## config.mk

```make
export PLATFORM = ihp-sg13g2
export DESIGN_NAME = config_chain_loader
export DESIGN_NICKNAME = d
export VERILOG_FILES = /design/src/rtl/config_loader_pkg.sv /design/src/rtl/cfg_word_serializer.sv /design/src/rtl/config_chain_loader.sv
export SDC_FILE = /design/constraint.sdc
export NUM_CORES = 1
export LEC_CHECK = 0
export BUFFER_PORTS_ARGS = -buffer_cell sg13g2_buf_2
export CAP_MARGIN = 20
export CORE_ASPECT_RATIO = 2
export CORE_UTILIZATION = 42
export DETAILED_ROUTE_END_ITERATION = 16
export MAX_ROUTING_LAYER = Metal4
export PLACE_DENSITY_LB_ADDON = 0.12
export SETUP_SLACK_MARGIN = 0.15
export SYNTH_ARGS = -nofsm -noshare
export SYNTH_HDL_FRONTEND = slang
export SYNTH_SLANG_ARGS = --single-unit
```

## constraint.sdc

```tcl
create_clock -name config_clk -period 1.5 [get_ports config_clk]
set_input_delay 0.225 -clock config_clk [delete_from_list [all_inputs] [get_ports config_clk]]
set_output_delay 0.225 -clock config_clk [all_outputs]
set_load 0.005 [all_outputs]
```

## src/rtl/config_loader_pkg.sv

```systemverilog
// Shared types and defaults for the configuration scan-chain loader.
package config_loader_pkg;

  localparam int DEF_WORD_W = 32;
  localparam int DEF_CNT_W  = 16;

  typedef enum logic [1:0] {
    ST_IDLE  = 2'd0,
    ST_CLEAR = 2'd1,
    ST_LOAD  = 2'd2,
    ST_DONE  = 2'd3
  } state_t;

  function automatic int idx_width(input int w);
    return (w > 1) ? $clog2(w) : 1;
  endfunction

endpackage

```

## src/rtl/cfg_word_serializer.sv

```systemverilog
// One-word buffer that turns accepted stream words into a bit stream, LSB first.
// An empty buffer passes bit 0 of the incoming word straight through so intake costs no bubble.
module cfg_word_serializer
  import config_loader_pkg::*;
#(
  parameter int WORD_W = DEF_WORD_W
) (
  input  logic              clk,
  input  logic              rst_n,
  input  logic              i_flush,
  input  logic              i_active,
  input  logic              i_last,
  input  logic              i_take_bit,
  input  logic [WORD_W-1:0] i_s_data,
  input  logic              i_s_valid,
  output logic              o_s_ready,
  output logic              o_bit_valid,
  output logic              o_bit
);

  localparam int IDX_W = idx_width(WORD_W);
  localparam logic [IDX_W-1:0] LAST_IDX = IDX_W'(WORD_W - 1);

  logic [WORD_W-1:0] r_word;
  logic [IDX_W-1:0]  r_idx;
  logic              r_full;
  logic              w_at_end;
  logic              w_accept;

  // Refuse a new word while the final chain bit is leaving, so no word is over-consumed.
  assign w_at_end    = r_full && (r_idx == LAST_IDX);
  assign o_s_ready   = i_active && (!r_full || (w_at_end && !i_last));
  assign w_accept    = o_s_ready && i_s_valid;
  assign o_bit_valid = r_full || w_accept;
  assign o_bit       = r_full ? r_word[r_idx] : i_s_data[0];

  // Buffer and bit-index update.
  always_ff @(posedge clk or negedge rst_n) begin
    if (!rst_n) begin
      r_word <= '0;
      r_idx  <= '0;
      r_full <= 1'b0;
    end else if (i_flush) begin
      r_word <= '0;
      r_idx  <= '0;
      r_full <= 1'b0;
    end else if (i_take_bit) begin
      if (r_full && !w_at_end) begin
        r_idx <= r_idx + IDX_W'(1);
      end else if (w_accept && r_full) begin
        r_word <= i_s_data;
        r_idx  <= '0;
        r_full <= 1'b1;
      end else if (w_accept) begin
        r_word <= i_s_data;
        r_idx  <= (WORD_W > 1) ? IDX_W'(1) : '0;
        r_full <= (WORD_W > 1);
      end else begin
        r_full <= 1'b0;
      end
    end
  end

endmodule

```

## src/rtl/config_chain_loader.sv

```systemverilog
// Sequencer that clears a daisy-chained config scan chain, shifts in chain_len bits
// from a word stream, and flags any tail activity seen while the cleared chain fills.
module config_chain_loader
  import config_loader_pkg::*;
#(
  parameter int WORD_W     = DEF_WORD_W,
  parameter int CNT_W      = DEF_CNT_W,
  parameter int RST_CYCLES = 2
) (
  input  logic              config_clk,
  input  logic              config_reset,
  input  logic              start,
  input  logic [CNT_W-1:0]  chain_len,
  input  logic [WORD_W-1:0] s_data,
  input  logic              s_valid,
  output logic              s_ready,
  output logic              chain_in,
  output logic              chain_en,
  output logic              chain_rst,
  input  logic              chain_tail,
  output logic              busy,
  output logic              done,
  output logic              error
);

  localparam int RC_W = idx_width(RST_CYCLES + 1);

  state_t           r_state;
  logic [CNT_W-1:0] r_remaining;
  logic [RC_W-1:0]  r_rst_cnt;
  logic             r_chain_rst;
  logic             r_chain_en;
  logic             r_chain_in;
  logic             r_busy;
  logic             r_done;
  logic             r_error;
  logic             w_bit_valid;
  logic             w_bit;

  cfg_word_serializer #(.WORD_W(WORD_W)) u_ser (
    .clk         (config_clk),
    .rst_n       (config_reset),
    .i_flush     (r_state == ST_CLEAR),
    .i_active    (r_state == ST_LOAD),
    .i_last      (r_remaining == CNT_W'(1)),
    .i_take_bit  ((r_state == ST_LOAD) && w_bit_valid),
    .i_s_data    (s_data),
    .i_s_valid   (s_valid),
    .o_s_ready   (s_ready),
    .o_bit_valid (w_bit_valid),
    .o_bit       (w_bit)
  );

  // Load sequencer with registered chain controls and status.
  always_ff @(posedge config_clk or negedge config_reset) begin
    if (!config_reset) begin
      r_state     <= ST_IDLE;
      r_remaining <= '0;
      r_rst_cnt   <= '0;
      r_chain_rst <= 1'b0;
      r_chain_en  <= 1'b0;
      r_chain_in  <= 1'b0;
      r_busy      <= 1'b0;
      r_done      <= 1'b0;
      r_error     <= 1'b0;
    end else begin
      // A cleared chain must present 0 at its tail while it fills.
      if (r_chain_en && chain_tail) begin
        r_error <= 1'b1;
      end
      case (r_state)
        ST_IDLE: begin
          r_done     <= 1'b0;
          r_chain_en <= 1'b0;
          r_chain_in <= 1'b0;
          if (start) begin
            r_remaining <= chain_len;
            r_error     <= 1'b0;
            r_rst_cnt   <= RC_W'(RST_CYCLES - 1);
            r_chain_rst <= 1'b1;
            r_busy      <= 1'b1;
            r_state     <= ST_CLEAR;
          end else begin
            r_chain_rst <= 1'b0;
            r_busy      <= 1'b0;
          end
        end
        ST_CLEAR: begin
          if (r_rst_cnt == '0) begin
            r_chain_rst <= 1'b0;
            if (r_remaining == '0) begin
              r_done  <= 1'b1;
              r_state <= ST_DONE;
            end else begin
              r_state <= ST_LOAD;
            end
          end else begin
            r_rst_cnt <= r_rst_cnt - RC_W'(1);
          end
        end
        ST_LOAD: begin
          r_chain_en <= w_bit_valid;
          r_chain_in <= w_bit_valid & w_bit;
          if (w_bit_valid) begin
            r_remaining <= r_remaining - CNT_W'(1);
            if (r_remaining == CNT_W'(1)) begin
              r_done  <= 1'b1;
              r_state <= ST_DONE;
            end
          end
        end
        ST_DONE: begin
          r_done     <= 1'b0;
          r_chain_en <= 1'b0;
          r_chain_in <= 1'b0;
          r_busy     <= 1'b0;
          r_state    <= ST_IDLE;
        end
        default: begin
          r_chain_rst <= 1'b0;
          r_chain_en  <= 1'b0;
          r_chain_in  <= 1'b0;
          r_busy      <= 1'b0;
          r_done      <= 1'b0;
          r_state     <= ST_IDLE;
        end
      endcase
    end
  end

  assign chain_in  = r_chain_in;
  assign chain_en  = r_chain_en;
  assign chain_rst = r_chain_rst;
  assign busy      = r_busy;
  assign done      = r_done;
  assign error     = r_error;

endmodule

```

==> reports/results.txt, run 1 <==
first-pass GRT wire length -> 21500 microns
kind of end point of the critical path -> output port
status -> finished, violations left
Starting Density -> 0.431
diode count -> 0
post-synth design cell area -> 6910 sq um
total congestion overflow -> 0
Metal4 Use GR -> 0.00458
vias in the first global route -> 3311
Final period util -> 0.904
Vias -> 3277
worst reg-to-reg path cell count -> 8
TritonCTS buffer count -> 17
register area share after synthesis -> 0.454
Die Wd -> 126 microns
die height -> 216 microns
Fin. Hold Viols -> 0
share of layout cells above drive strength 1 -> 0.196
largest cells by area after synthesis -> dfrbpq_1 (45%), mux2_1 (9.7%), o21ai_1 (5.8%), and2_1 (5.5%), mux4_1 (3.3%)
slew margin rel. -> 0.873
Clock Latency Late Sink -> 0.30 ns
Yosys warnings -> 1
setup violators final -> 0
area added between synthesis and finish -> 23.5%
Worst-path clk slew -> 0.03 ns
failing checks -> fanout limit
cell with the most instances after synthesis -> dfrbpq_1
Critical Path Source Type -> flop
final core utilization -> 0.532
CP max FO -> 5
max-fanout violation count -> 1
post-route insts no fill -> 530
GR Layer Usage Metal3 -> 0.0949
Worst Hold Depth -> 3
Via-to-Cell Ratio -> 6.18
top cell type's share of synthesized area -> 0.454
setup TNS -> 0 ns
top_reg_cell synth -> dfrbpq_1
Tightest Pin Transition -> 0.317 ns
synth unique cells -> 32
HP Class -> input pin to flop
antenna violations before repair -> 0
average wire per standard cell -> 26.2 microns
clk buf depth -> 2
Site Rows -> 47
Pre-antenna DRT Iters -> 4
Max Fclk -> 737 MHz
area occupied by multi-input gates -> 3280 sq um
area leader, netlist -> dfrbpq_1
H-tree depth -> 4
Tmin final -> 1.36 ns
Seq. cell area -> 3140 sq um
placed cell count -> 498
RSZ-0062 raised after global routing -> yes
WS Path Type -> flop to output port
clock root buffer -> buf_8
RD Place Congestion -> 0.634
critical path arrival -> 1.13 ns
CTS tree -> done
Leak -> 0.521 uW
fillers -> 925
Worst Skew -> 0.00746 ns
Worst VDD drop -> 0.0158 V
die area -> 27200 sq um
fin area -> 8530 sq um
largest net degree at the start of global routing -> 17
Clock Sinks -> 64
Core ar. -> 16000 sq um
Pwr per Cell Area -> 972 nW/um^2
Top-Level Pins -> 60
Design Power -> 8290 uW
Final HPWL DP -> 11100 microns
nets -> 585
Post-route DRC -> 0
Routed WL -> 13900 microns
Pins Over Slew Limit -> 0
iteration-0 DRC count of the detailed router -> 155
Routed Antenna Nets -> 0
Port Buf Inserts -> 59
Metal2 Use GR -> 0.205
Yosys reg bits -> 64
Commonest cells post-synth -> dfrbpq_1 (64), o21ai_1 (44), and2_1 (42)
max cap viols -> 0
Tapcell Cnt -> 0
most used routing layer -> Metal2
Tot GR Track Use -> 0.101
Cells after Synth -> 405
wl on Metal2 -> 8190 microns
synthesized area per cell -> 17.1 sq um
routed wl Metal4 -> 453 microns
Post-DP Area -> 7560 sq um
post-synthesis net count -> 458
Metal3 WL post-DR -> 5240 microns
WP data required -> 1.27 ns
[state kept, by name, summed over array words and instances, names as in the netlist]
name and flops:
u_ser.r_idx 5, done 1, r_remaining 16, error 1
u_ser.r_word 32, u_ser.r_full 1, chain_en 1, r_rst_cnt 2
chain_rst 1, chain_in 1, r_state 2, busy 1
[power by group]
group / switching (uW) / internal (uW)
combinational: 1190 / 1220
clock: 589 / 1590
sequential: 337 / 3370
[layer usage]
metal   vias up  part of all wire
Metal1     1743                 -
Metal2     1466              0.59
Metal3       68              0.38
Metal4        0             0.033
Metal5        -                 0
[cell usage in the layout, fill, tap and decap left out, types with 5 or more instances in the layout]
cell	count
buf_1	74
buf_2	65
dfrbpq_1	61
o21ai_1	44
and2_1	42
mux2_1	37
a21oi_1	22
nand2_1	22
nor2_1	21
buf_16	17
inv_1	16
a22oi_1	16
nand2b_1	13
nand3_1	8
a21o_1	7
nor4_1	7
nand4_1	6
nor2b_1	6
mux4_1	6
nor3_1	5
buf_8	5
[critical path: stages (launching register included)]
cell and delay (ns):
dfrbpq_2 0.19, or4_1 0.23, nor4_2 0.13, a221oi_1 0.12
buf_1 0.10, buf_2 0.07
[cells by family (layout without fill, tap and decap cells)]
kind of cell	count (synthesis)	count (layout)	share of synthesized area
and+or+nand+nor	149	149	0.196
buffers and inverters	53	178	0.0793
muxes	45	45	0.136
AOI/OAI and AO/OA	94	94	0.134
DFF	64	64	0.454
[final cells by class]
cell class	instances	share of cell area
Clock buffer	17	0.0879
Inverter	17	0.0111
Timing Repair Buffer	144	0.148
Multi-Input combinational cell	288	0.384
Sequential cell	64	0.368
[worst paths after layout]
kind | start | end | slack (ns)
setup / recovery | r_remaining[5] | s_ready | 0.14
hold / removal | chain_len[15] | r_remaining[15] | 0.11
setup reg to reg | r_remaining[5] | u_ser.r_word[12] | 0.19
hold reg to reg | r_rst_cnt[1] | r_rst_cnt[1] | 0.29
max in group asynchronous | config_reset | u_ser.r_word[16] | 0.95
min in group asynchronous | config_reset | u_ser.r_word[9] | 0.19
[through the flow]
step	hold slack (ns)	setup slack [ns]
after floorplan	0.262	0.156
after global placement	0.274	0.138
after detailed placement	0.276	0.108
after CTS	0.0985	0.103
after global routing	0.0843	0.0521
final	0.113	0.144
[repair_timing]
action                                  in CTS  in global routing
pin swaps                                    3                  3
endpoints found under the setup margin      21                 35
setup buffers                                3                 12
hold buffers                                 0                  0
resized for setup                            5                 14
Note: power is estimated with default switching activity, not from simulation.
==> run 2, diff against run 1 <==
Settings changed: SETUP_SLACK_MARGIN 0.15 to 0.05.
==> run 2 against run 1 <==
Against the previous run:
- the run still ends with fanout limit unresolved
- via count down 1.2%
- combinational power fell by 3%
- sequential share of layout area increased by 0.80 points
- largest cell class unchanged
==> reports/results.txt, run 2 (synthesized netlist as in run 1, its figures left out) <==
Top-Level Pins -> 60
die area -> 27200 sq um
Worst VDD drop -> 0.0147 V
nets -> 573
Worst-path clk slew -> 0.03 ns
Biggest register -> u_ser.r_word
Starting Density -> 0.431
Tapcell Cnt -> 0
Site Rows -> 47
Final period util -> 0.933
TritonCTS buffer count -> 17
Pre-antenna DRT Iters -> 4
biggest regs -> u_ser.r_word x32, r_remaining x16, u_ser.r_idx x5
Routed Antenna Nets -> 0
share of layout cells above drive strength 1 -> 0.183
commonest cells after routing, fill and taps aside -> buf_2 (64), buf_1 (64), dfrbpq_1 (62)
area added between synthesis and finish -> 20.7%
Worst Skew -> 0.00828 ns
Fin. Hold Viols -> 0
placed cell count -> 498
Core ar. -> 16000 sq um
RSZ-0062 raised after global routing -> yes
setup violators final -> 0
kind of end point of the critical path -> output port
clk buf depth -> 2
iteration-0 DRC count of the detailed router -> 165
RD Place Congestion -> 0.634
critical path arrival -> 1.17 ns
total congestion overflow -> 0
max-fanout violation count -> 1
post-route insts no fill -> 518
first-pass GRT wire length -> 21400 microns
vias in the first global route -> 3305
CTS tree -> done
setup slack after layout -> 0.100 ns
Tmin final -> 1.40 ns
Vias -> 3237
Die Wd -> 126 microns
CP max FO -> 5
antenna violations before repair -> 0
HP Class -> input pin to flop
Crit. Startpoint -> r_remaining[5]
max reg flops -> 32
Post-DP Area -> 7560 sq um
status -> finished, violations left
Tot GR Track Use -> 0.100
Clock Sinks -> 64
max cap viols -> 0
Tightest Pin Transition -> 0.363 ns
worst hold start -> chain_len[15]
R2R Path Start -> r_remaining[5]
failing checks -> fanout limit
WS Path Type -> flop to output port
Leak -> 0.532 uW
diode count -> 0
WP data required -> 1.27 ns
Clock Latency Late Sink -> 0.30 ns
largest net degree at the start of global routing -> 17
hold buffer count at CTS -> 0
Pwr per Cell Area -> 984 nW/um^2
Final HPWL DP -> 11100 microns
fin area -> 8340 sq um
Post-route DRC -> 0
die height -> 216 microns
Via-to-Cell Ratio -> 6.25
Pins Over Slew Limit -> 0
Critical Path Source Type -> flop
H-tree depth -> 4
clock root buffer -> buf_8
pre-CTS worst setup slack -> 0.108 ns
average wire per standard cell -> 26.5 microns
Port Buf Inserts -> 59
Max Fclk -> 714 MHz
slew margin rel. -> 0.855
Routed WL -> 13700 microns
setup TNS -> 0 ns
## run 2: cell count changes in the layout (fill, tap and decap cells not counted), sizes merged
cell and change:
buf -12
## run 2: path summary, 6_finish.rpt
| kind | depth (start not counted) | end | slack, ns |
|---|---|---|---|
| min in group asynchronous | 1 | u_ser.r_word[9] | 0.19 |
| min | 3 | r_remaining[15] | 0.11 |
| max | 5 | s_ready | 0.10 |
| max reg2reg | 7 | r_remaining[11] | 0.15 |
| min reg2reg | 1 | r_rst_cnt[1] | 0.29 |
| max in group asynchronous | 3 | u_ser.r_word[16] | 0.95 |
## run 2: where the power goes
| part | switching, uW | internal, uW | total [uW] |
|---|---|---|---|
| Clock | 589 | 1590 | 2180 |
| Combinational | 1150 | 1180 | 2330 |
| Sequential | 335 | 3360 | 3700 |
## run 2: final cells by class
type,count,area [sq um]
fill,927,7690
multi-input combinational,288,3230
sequential,64,3140
timing repair buffer,132,1130
clock buffer,17,749
inverter,17,94.3
## run 2: layer usage
metal   GRT usage  vias up  wire [microns]
Metal5          -        -               0
Metal4    0.00390        0             741
Metal2      0.203     1419            7820
Metal1          -     1715               -
Metal3     0.0954      103            5150
## run 2: critical path, cell delays in order (launching register included)
cell	delay [ns]
dfrbpq_2	0.19
or4_1	0.23
nor4_2	0.15
a221oi_1	0.13
buf_1	0.10
buf_2	0.07
## run 2: timing repair
action	CTS	global route
setup buffers	0	3
pin swaps	2	3
hold endpoints to repair	0	0
gates resized for setup	0	6
setup endpoints to repair	1	5
## run 2: stage by stage
| stage | total power (uW) | util | hold slack, ns |
|---|---|---|---|
| floorplan | 5470 | - | 0.262 |
| global placement | 5990 | 0.471 | 0.274 |
| detailed placement | 6030 | 0.471 | 0.276 |
| CTS | 8240 | 0.518 | 0.0985 |
| global route | 8640 | 0.520 | 0.0918 |
| finish | 8210 | 0.520 | 0.110 |
==> run 3, diff against run 2 <==
Settings changed: RECOVER_POWER from default to 25.
==> run 3 against run 2 <==
Against the previous run:
- die area is the same
- critical path depth is the same
- critical endpoint unchanged
- combinational power is essentially flat
- non-clock buffer count is the same
- the run still ends with fanout limit unresolved
==> reports/results.txt, run 3 (synthesized netlist as in run 1, its figures left out) <==
Tapcell Cnt -> 0
Seq. cell area -> 3140 sq um
Tightest Pin Transition -> 0.347 ns
Slowest cell on crit path -> or4_1
final core utilization -> 0.519
Worst Skew -> 0.00834 ns
hold buffer count at CTS -> 0
Die Wd -> 126 microns
critical path arrival -> 1.17 ns
Pwr per Cell Area -> 985 nW/um^2
Starting Density -> 0.431
setup TNS -> 0 ns
Worst-path clk slew -> 0.03 ns
crit-path cells -> or4_1 > nor4_2 > a221oi_1 > buf_1 > buf_2
biggest regs -> u_ser.r_word x32, r_remaining x16, u_ser.r_idx x5
crit path buf inv count -> 2
Post-route DRC -> 0
commonest cells after routing, fill and taps aside -> buf_1 (67), dfrbpq_1 (62), buf_2 (62)
antenna violations before repair -> 0
iteration-0 DRC count of the detailed router -> 170
largest net degree at the start of global routing -> 17
vias in the first global route -> 3305
Worst VDD drop -> 0.0147 V
status -> finished, violations left
area added between synthesis and finish -> 20.5%
TritonCTS buffer count -> 17
Routed Antenna Nets -> 0
H-tree depth -> 4
clk buf depth -> 2
Post-DP Area -> 7560 sq um
RD Place Congestion -> 0.634
max cap viols -> 0
Site Rows -> 47
Fin. Hold Viols -> 0
first-pass GRT wire length -> 21400 microns
nets -> 573
Biggest register -> u_ser.r_word
kind of end point of the critical path -> output port
CTS tree -> done
CP max FO -> 5
slew margin rel. -> 0.862
Max Fclk -> 715 MHz
total congestion overflow -> 0
Core ar. -> 16000 sq um
Tot GR Track Use -> 0.100
Final period util -> 0.933
Top-Level Pins -> 60
clock root buffer -> buf_8
RSZ-0062 raised after global routing -> yes
Critical Path Source Type -> flop
most common cell after layout, fill and taps aside -> buf_1
Pre-antenna DRT Iters -> 4
Routed WL -> 13700 microns
HP Class -> input pin to flop
Vias -> 3250
wl on Metal2 -> 7800 microns
CP delay by family, top -> simple AND/OR/NAND/NOR gates
failing checks -> fanout limit
share of layout cells above drive strength 1 -> 0.178
Clock Latency Late Sink -> 0.30 ns
crit-path max cell delay -> 0.23 ns
die height -> 216 microns
Tmin final -> 1.40 ns
Via-to-Cell Ratio -> 6.27
max-fanout violation count -> 1
max reg flops -> 32
Port Buf Inserts -> 59
Metal3 WL post-DR -> 5140 microns
routed wl Metal4 -> 729 microns
fillers -> 928
WS Path Type -> flop to output port
diode count -> 0
fin area -> 8320 sq um
Final HPWL DP -> 11100 microns
setup violators final -> 0
WP data required -> 1.27 ns
Pins Over Slew Limit -> 0
die area -> 27200 sq um
area occupied by multi-input gates -> 3230 sq um
average wire per standard cell -> 26.4 microns
Clock Sinks -> 64
Leak -> 0.532 uW
[run 3: cell types whose count changed in the layout (fill, tap and decap cells not counted)]
cell,change
buf_1,+3
buf_2,-2
buf_8,-1
[run 3: layout make-up]
class / instances / area share
clock buffer: 17 / 0.0900
timing repair buffer: 132 / 0.133
multi-input combinational: 288 / 0.388
sequential: 64 / 0.377
inverter: 17 / 0.0113
[run 3: per-stage QoR]
step                total power, uW  instances  hold slack (ns)  setup WS [ns]
floorplan                      5470        405            0.262          0.156
global placement               5990        498            0.274          0.138
detailed placement             6030        498            0.276          0.108
CTS                            8240        515           0.0985         0.0712
global route                   8630        518           0.0918         0.0106
finish                         8200        518            0.112          0.101
[run 3: final timing paths]
kind / slack, ns / endpoint / startpoint / cells after the start
setup reg to reg: 0.16 / r_remaining[11] / r_remaining[5] / 7
setup / recovery: 0.10 / s_ready / r_remaining[5] / 5
max in group asynchronous: 0.73 / u_ser.r_word[15] / config_reset / 3
min in group asynchronous: 0.27 / u_ser.r_word[8] / config_reset / 1
hold reg to reg: 0.29 / r_rst_cnt[1] / r_rst_cnt[1] / 1
hold / removal: 0.11 / r_remaining[15] / chain_len[15] / 3
[run 3: per-layer routing]
layer	global-route usage	vias up	share of wire
Metal5	-	-	0
Metal4	0.00390	0	0.053
Metal3	0.0954	105	0.38
Metal2	0.203	1429	0.57
Metal1	-	1716	-
[run 3: where the power goes]
group	switching, uW	internal [uW]	total [uW]
combinational	1150	1170	2320
clock	584	1590	2180
sequential	335	3360	3700
[run 3: timing repair]
| action | CTS | global route |
|---|---|---|
| gates resized for setup | 0 | 6 |
| endpoints found under the setup margin | 1 | 5 |
| endpoints found under the hold margin | 0 | 0 |
| setup buffers | 0 | 3 |
| pin swaps | 2 | 3 |
[run 3: tightest hold or removal path, cell delays in order]
cell and delay, ns:
buf_2 0.06, inv_1 0.03, a221oi_1 0.06
